`src/rtl/imm_gen_pipe_if.sv`:
```
// Producer/consumer bundle for imm_gen_pipe: raw instruction in, decoded immediate out.
// Handshake: a beat transfers on a rising edge where valid && ready; valid never waits on ready.
interface imm_gen_pipe_if #(
    parameter int XLEN  = 32,
    parameter int TAG_W = 5
);
    logic             in_valid;
    logic             in_ready;
    logic [31:0]      in_inst;
    logic [TAG_W-1:0] in_tag;
    logic             out_valid;
    logic             out_ready;
    logic [XLEN-1:0]  out_imm;
    logic [2:0]       out_fmt;
    logic             out_illegal;
    logic [TAG_W-1:0] out_tag;

    modport master (
        output in_valid, in_inst, in_tag, out_ready,
        input  in_ready, out_valid, out_imm, out_fmt, out_illegal, out_tag
    );

    modport slave (
        input  in_valid, in_inst, in_tag, out_ready,
        output in_ready, out_valid, out_imm, out_fmt, out_illegal, out_tag
    );
endinterface

```
`src/rtl/imm_gen_pipe.sv`:
```
// RISC-V immediate decoder feeding a small FIFO, so ID-stage decode is decoupled
// from EX-stage back-pressure. Counts accepted illegal opcodes.
module imm_gen_pipe #(
    parameter int XLEN  = 32,
    parameter int DEPTH = 2,
    parameter int TAG_W = 5
) (
    input  logic               clk,
    input  logic               rst,
    input  logic               flush,
    imm_gen_pipe_if.slave      bus,
    output logic [15:0]        illegal_cnt
);
    localparam int PTR_W = $clog2(DEPTH);
    localparam bit IS64  = (XLEN == 64);

    typedef enum logic [2:0] {
        FMT_NONE  = 3'd0,
        FMT_I     = 3'd1,
        FMT_S     = 3'd2,
        FMT_B     = 3'd3,
        FMT_U     = 3'd4,
        FMT_J     = 3'd5,
        FMT_SHAMT = 3'd6
    } fmt_e;

    logic [31:0]     inst;
    logic [6:0]      opcode;
    logic [2:0]      funct3;
    logic [31:0]     dec_raw;
    logic [XLEN-1:0] dec_imm;
    fmt_e            dec_fmt;
    logic            dec_illegal;
    logic            is_shift;

    assign inst     = bus.in_inst;
    assign opcode   = inst[6:0];
    assign funct3   = inst[14:12];
    assign is_shift = (funct3 == 3'b001) || (funct3 == 3'b101);

    // Every format fits in 32 bits with its sign at bit 31, so one sign extension serves all.
    always_comb begin
        dec_fmt     = FMT_NONE;
        dec_raw     = '0;
        dec_illegal = 1'b0;
        case (opcode)
            7'b0000011, 7'b1100111, 7'b1110011: begin
                dec_fmt = FMT_I;
                dec_raw = {{20{inst[31]}}, inst[31:20]};
            end
            7'b0010011: begin
                if (is_shift) begin
                    dec_fmt = FMT_SHAMT;
                    dec_raw = IS64 ? {26'b0, inst[25:20]} : {27'b0, inst[24:20]};
                end else begin
                    dec_fmt = FMT_I;
                    dec_raw = {{20{inst[31]}}, inst[31:20]};
                end
            end
            7'b0011011: begin
                if (!IS64) begin
                    dec_illegal = 1'b1;
                end else if (is_shift) begin
                    dec_fmt = FMT_SHAMT;
                    dec_raw = {27'b0, inst[24:20]};
                end else begin
                    dec_fmt = FMT_I;
                    dec_raw = {{20{inst[31]}}, inst[31:20]};
                end
            end
            7'b0100011: begin
                dec_fmt = FMT_S;
                dec_raw = {{20{inst[31]}}, inst[31:25], inst[11:7]};
            end
            7'b1100011: begin
                dec_fmt = FMT_B;
                dec_raw = {{19{inst[31]}}, inst[31], inst[7], inst[30:25], inst[11:8], 1'b0};
            end
            7'b0110111, 7'b0010111: begin
                dec_fmt = FMT_U;
                dec_raw = {inst[31:12], 12'b0};
            end
            7'b1101111: begin
                dec_fmt = FMT_J;
                dec_raw = {{11{inst[31]}}, inst[31], inst[19:12], inst[20], inst[30:21], 1'b0};
            end
            default: dec_illegal = 1'b1;
        endcase
    end

    assign dec_imm = XLEN'($signed(dec_raw));

    logic [XLEN-1:0]  mem_imm [DEPTH];
    fmt_e             mem_fmt [DEPTH];
    logic             mem_ill [DEPTH];
    logic [TAG_W-1:0] mem_tag [DEPTH];

    logic [PTR_W-1:0] wr_ptr;
    logic [PTR_W-1:0] rd_ptr;
    logic [PTR_W:0]   count;
    logic             push;
    logic             pop;

    assign bus.in_ready  = rst && (count < (PTR_W+1)'(DEPTH)) && !flush;
    assign bus.out_valid = (count != '0);
    assign push = bus.in_valid && bus.in_ready;
    assign pop  = bus.out_valid && bus.out_ready;

    always_ff @(posedge clk) begin
        if (push) begin
            mem_imm[wr_ptr] <= dec_imm;
            mem_fmt[wr_ptr] <= dec_fmt;
            mem_ill[wr_ptr] <= dec_illegal;
            mem_tag[wr_ptr] <= bus.in_tag;
        end
    end

    always_ff @(posedge clk) begin
        if (!rst) begin
            wr_ptr      <= '0;
            rd_ptr      <= '0;
            count       <= '0;
            illegal_cnt <= '0;
        end else begin
            if (flush) begin
                wr_ptr <= '0;
                rd_ptr <= '0;
                count  <= '0;
            end else begin
                if (push) wr_ptr <= wr_ptr + PTR_W'(1);
                if (pop)  rd_ptr <= rd_ptr + PTR_W'(1);
                case ({push, pop})
                    2'b10:   count <= count + (PTR_W+1)'(1);
                    2'b01:   count <= count - (PTR_W+1)'(1);
                    default: count <= count;
                endcase
            end
            if (push && dec_illegal && (illegal_cnt != 16'hFFFF))
                illegal_cnt <= illegal_cnt + 16'd1;
        end
    end

    // While empty the outputs replay whatever the head showed last (zero after reset).
    logic [XLEN-1:0]  last_imm;
    fmt_e             last_fmt;
    logic             last_ill;
    logic [TAG_W-1:0] last_tag;

    always_ff @(posedge clk) begin
        if (!rst) begin
            last_imm <= '0;
            last_fmt <= FMT_NONE;
            last_ill <= 1'b0;
            last_tag <= '0;
        end else if (bus.out_valid) begin
            last_imm <= mem_imm[rd_ptr];
            last_fmt <= mem_fmt[rd_ptr];
            last_ill <= mem_ill[rd_ptr];
            last_tag <= mem_tag[rd_ptr];
        end
    end

    assign bus.out_imm     = bus.out_valid ? mem_imm[rd_ptr] : last_imm;
    assign bus.out_fmt     = bus.out_valid ? mem_fmt[rd_ptr] : last_fmt;
    assign bus.out_illegal = bus.out_valid ? mem_ill[rd_ptr] : last_ill;
    assign bus.out_tag     = bus.out_valid ? mem_tag[rd_ptr] : last_tag;
endmodule

```
`src/flat_wrapper.sv`:
```
// flat-port wrapper written by rule: the top's interface ports become plain ports
module imm_gen_pipe_flat 
#(
    parameter int XLEN  = 32,
    parameter int DEPTH = 2,
    parameter int TAG_W = 5
)
  (clk, rst, flush, illegal_cnt, bus_in_valid, bus_in_inst, bus_in_tag, bus_out_ready, bus_in_ready, bus_out_valid, bus_out_imm, bus_out_fmt, bus_out_illegal, bus_out_tag);
  imm_gen_pipe_if #(.XLEN(XLEN), .TAG_W(TAG_W)) bus_i ();
  input  logic clk;
  input  logic rst;
  input  logic flush;
  output logic [15:0] illegal_cnt;
  input wire logic [$bits(bus_i.in_valid)-1:0] bus_in_valid;
  input wire logic [$bits(bus_i.in_inst)-1:0] bus_in_inst;
  input wire logic [$bits(bus_i.in_tag)-1:0] bus_in_tag;
  input wire logic [$bits(bus_i.out_ready)-1:0] bus_out_ready;
  output wire logic [$bits(bus_i.in_ready)-1:0] bus_in_ready;
  output wire logic [$bits(bus_i.out_valid)-1:0] bus_out_valid;
  output wire logic [$bits(bus_i.out_imm)-1:0] bus_out_imm;
  output wire logic [$bits(bus_i.out_fmt)-1:0] bus_out_fmt;
  output wire logic [$bits(bus_i.out_illegal)-1:0] bus_out_illegal;
  output wire logic [$bits(bus_i.out_tag)-1:0] bus_out_tag;
  assign bus_i.in_valid = bus_in_valid;
  assign bus_i.in_inst = bus_in_inst;
  assign bus_i.in_tag = bus_in_tag;
  assign bus_i.out_ready = bus_out_ready;
  assign bus_in_ready = bus_i.in_ready;
  assign bus_out_valid = bus_i.out_valid;
  assign bus_out_imm = bus_i.out_imm;
  assign bus_out_fmt = bus_i.out_fmt;
  assign bus_out_illegal = bus_i.out_illegal;
  assign bus_out_tag = bus_i.out_tag;
  imm_gen_pipe #(.XLEN(XLEN), .DEPTH(DEPTH), .TAG_W(TAG_W)) u_core (.clk(clk), .rst(rst), .flush(flush), .bus(bus_i), .illegal_cnt(illegal_cnt));
endmodule
```
`config.mk`:
```
export PLATFORM = ihp-sg13g2
export DESIGN_NAME = imm_gen_pipe_flat
export DESIGN_NICKNAME = d
export VERILOG_FILES = /design/src/rtl/imm_gen_pipe_if.sv /design/src/rtl/imm_gen_pipe.sv /design/src/flat_wrapper.sv
export SDC_FILE = /design/constraint.sdc
export NUM_CORES = 1
export LEC_CHECK = 0
export BUFFER_PORTS_ARGS = -buffer_cell sg13g2_buf_4
export CORE_ASPECT_RATIO = 0.7
export CORE_MARGIN = 20
export CORE_UTILIZATION = 58
export CTS_BUF_LIST = sg13g2_buf_4 sg13g2_buf_8 sg13g2_buf_16
export CTS_CLUSTER_DIAMETER = 120
export DETAILED_ROUTE_END_ITERATION = 8
export PLACE_DENSITY = 0.82
export SLEW_MARGIN = 20
export SYNTH_ARGS = -nofsm -noshare
export SYNTH_HDL_FRONTEND = slang
export SYNTH_SLANG_ARGS = --single-unit
```
`constraint.sdc`:
```
create_clock -name clk -period 1.25 [get_ports clk]
set_input_delay 0.0625 -clock clk [delete_from_list [all_inputs] [get_ports clk]]
set_output_delay 0.0625 -clock clk [all_outputs]
set_load 0.02 [all_outputs]
```
==> flow_summary.ini <==
[clocking]
clk_latency_ns = 0.37
cts_tree = done
clk_pin_slew_ns = 0.03
htree_num_levels = 5
cts_buffer_depth = 3
cts.sinks = 144
numCtsBuffers = 49
root_buffer = buf_8

[global_routing]
antenna_found_initial = 0
grtUsageTotal = 0.111
grt_pass1_vias = 6947
grt.overflow.total = 0
grt_start_max_net_pins = 17
grt_first_pass_wirelength_mm = 47.7

[timing]
whs_ns = 0.00931
timing.final.crit_share = 1.17
worst_slew_pin_slew_ns = 0.342
final-setup-viol-count = 90
finalClockSkew_ns = 0.0117
drv_fanout = 1
setup_slack_ns = -0.215
period_needed_ns = 1.46
rsz0062_at_grt = true
fmax_mhz = 683
relSlewSlack = 0.864
hold_viol_final = 0
report.final.slew_viol_count = 0

[worst_hold_path]
worstHoldPathType = input port to flop
worstHoldStart = bus_in_inst[17]
min_path_cells = 4
hold_end = u_core.mem_imm[1][17]$_DFFE_PP_

[synth]
syn_area_per_cell_um2 = 17.5
syn_area_um2 = 13300
synth_seq_cells = 144
synth_top_cell_area_share = 0.529
syn_inst = 760
yosys_warnings = 1
yosys.area.top_type = dfrbpq_1
ys_types = 37
synth_commonest_cells = dfrbpq_1 (144), o21ai_1 (92), nand2_1 (82), a21oi_1 (65), and2_1 (56)
ys.flop_type = dfrbpq_1
ys_seq_area_frac = 0.529
synth.most_common_cell = dfrbpq_1
ys_top_cells_by_area = dfrbpq_1 (53%), mux2_1 (6.9%), o21ai_1 (6.3%)

[final_layout]
syn2layout_area_growth_pct = 46.4
design_area_um2 = 19500
layout-drive-gt1-share = 0.228
fin_nets = 1246
antennaDiodeCount = 0
fin_util = 0.892

[power]
powerDensity_nw_per_um2 = 695
p_leak_uw = 0.364
peakVddDrop_v = 0.0177
finalPower_uw = 13600

[critical_path]
rrSetupSlack_ns = -0.15
path_class = flop to primary output
crit_family = buffers and inverters
crit_path_end_kind = primary output
cp-startpoint = u_core.count[1]$_SDFFE_PP0P_
worstPathCellList = buf_2 > nor2_2 > buf_4 > buf_2 > nand2_1 > o21ai_1 > buf_4
rr_endpoint = u_core.last_imm[9]$_SDFF_PN0_
worstPathMaxFanout = 8
cp.arrival_ns = 1.40
reg2reg_from = u_core.count[1]$_SDFFE_PP0P_
startpoint_type = flop
slowest_stage = dfrbpq_2
slowest_delay_ns = 0.19
path_buf_inv = 4
ff2ff_path_depth = 13
required_ns = 1.19

[placed_design]
port_buffers = 100
post-place-ws_ns = -0.00802
dp_hpwl_mm = 20.6
place_area_um2 = 16100
gp_congestion = 0.537

[outcome]
violations = fanout limit, setup timing
outcome = complete, but fails checks

[route]
drc = 0
ant_nets = 0
post_drt_wl_per_cell_um = 28.7
drt-total-wl_mm = 34.9
dr_total_vias = 7150
drtIter0Drc = 421
drt_first_pass_iters = 4
viasPerCell = 5.87

[floorplan]
row_count = 32
dieHeight_um = 167
n_tap_cell = 0
io_pins = 101
die_area_um2 = 36900
die_w_um = 221
start_util = 0.609
core_area_um2 = 21900

[job]
maxCapViolCount = 0
## area by class of cell
| class | count | area, um2 |
|---|---|---|
| Clock inverter | 16 | 87.1 |
| Tie cell | 144 | 1050 |
| Multi-Input combinational cell | 516 | 5470 |
| Timing Repair Buffer | 314 | 4170 |
| Fill cell | 576 | 2360 |
| Inverter | 35 | 192 |
| Sequential cell | 144 | 7060 |
| Clock buffer | 49 | 1500 |
## flip-flops by register name, indices dropped and copies added (netlist names), named ones only
signal              flops
u_core.last_fmt         3
u_core.illegal_cnt     16
u_core.count            2
u_core.mem_imm         64
u_core.last_imm        32
u_core.rd_ptr           1
u_core.last_ill         1
u_core.last_tag         5
u_core.wr_ptr           1
u_core.mem_fmt          6
u_core.mem_ill          2
u_core.mem_tag         10
## timing repair
item / CTS / global route
hold buffers: 22 / 0
cloned: 0 / 0
endpoints found under the setup margin: 45 / 119
endpoints found under the hold margin: 52 / 0
pin swaps: 17 / 21
setup buffers: 58 / 33
gates resized for setup: 61 / 65
## metrics by stage
stage	TNS (ns)	std cells
after floorplan	0	903
after global placement	0	1052
after detailed placement	-0.0163	1052
after CTS	-2.11	1197
after global routing	-14.39	1218
final	-6.96	1218
## tightest hold or removal path: stages
cell and delay (ns):
buf_4 0.06, nand3b_1 0.04, o21ai_1 0.07, mux2_1 0.12
## power breakdown
group	total (uW)	internal, uW	switching, uW
registers	6750	6660	91.0
logic	1180	585	598
clock network	5630	3830	1800
## cells in the final DEF (no fill, tap or decap), types with 4 or more instances in the layout
cell type and instances:
a21oi_2 11, nor2b_2 8, nor4_1 4, buf_16 31, nor3_1 6, nor2_1 11, inv_1 50, nand3_1 8
tiehi 144, nand2_1 60, o21ai_1 92, a21oi_1 54, buf_1 123, nand4_1 5, or3_1 8, dlygate4sd3_1 22
a21o_1 4, nand3b_1 12, nor2b_1 33, nand2b_1 5, and2_1 56, a22oi_1 30, buf_8 51, dfrbpq_1 142
and3_1 4, nand2_2 24, nand2b_2 8, buf_4 107, and4_1 5, mux2_1 51, a221oi_1 5, buf_2 29
## worst max-delay path by stage
stage                                         end  slack (ns)  cells past startpoint
6_report                          bus_out_imm[23]       -0.21                      7
5_1_grt                           bus_out_imm[11]       -0.29                      8
4_1_cts                           bus_out_imm[26]       -0.08                      7
3_5_place_dp   u_core.illegal_cnt[2]$_SDFFE_PN0P_      -0.008                      8
3_3_place_gp      u_core.mem_imm[0][24]$_DFFE_PP_        0.03                      8
2_1_floorplan  u_core.illegal_cnt[6]$_SDFFE_PN0P_        0.03                      7
## metal layers
layer | up-vias | wire length, um | GRT usage
Metal1 | 3469 | - | -
Metal2 | 3373 | 17700 | 0.267
Metal5 | - | 10 | 0
Metal3 | 304 | 15300 | 0.178
Metal4 | 4 | 1850 | 0.00733
## kinds of logic after synthesis
| logic type | share of synthesized area |
|---|---|
| muxes | 0.0694 |
| AOI/OAI and AO/OA | 0.140 |
| and+or+nand+nor | 0.183 |
| other | 0.000544 |
| buffers and inverters | 0.0740 |
| DFF | 0.529 |
| xor gates and xnor gates | 0.00327 |
Power figures use the tool's default switching activity.
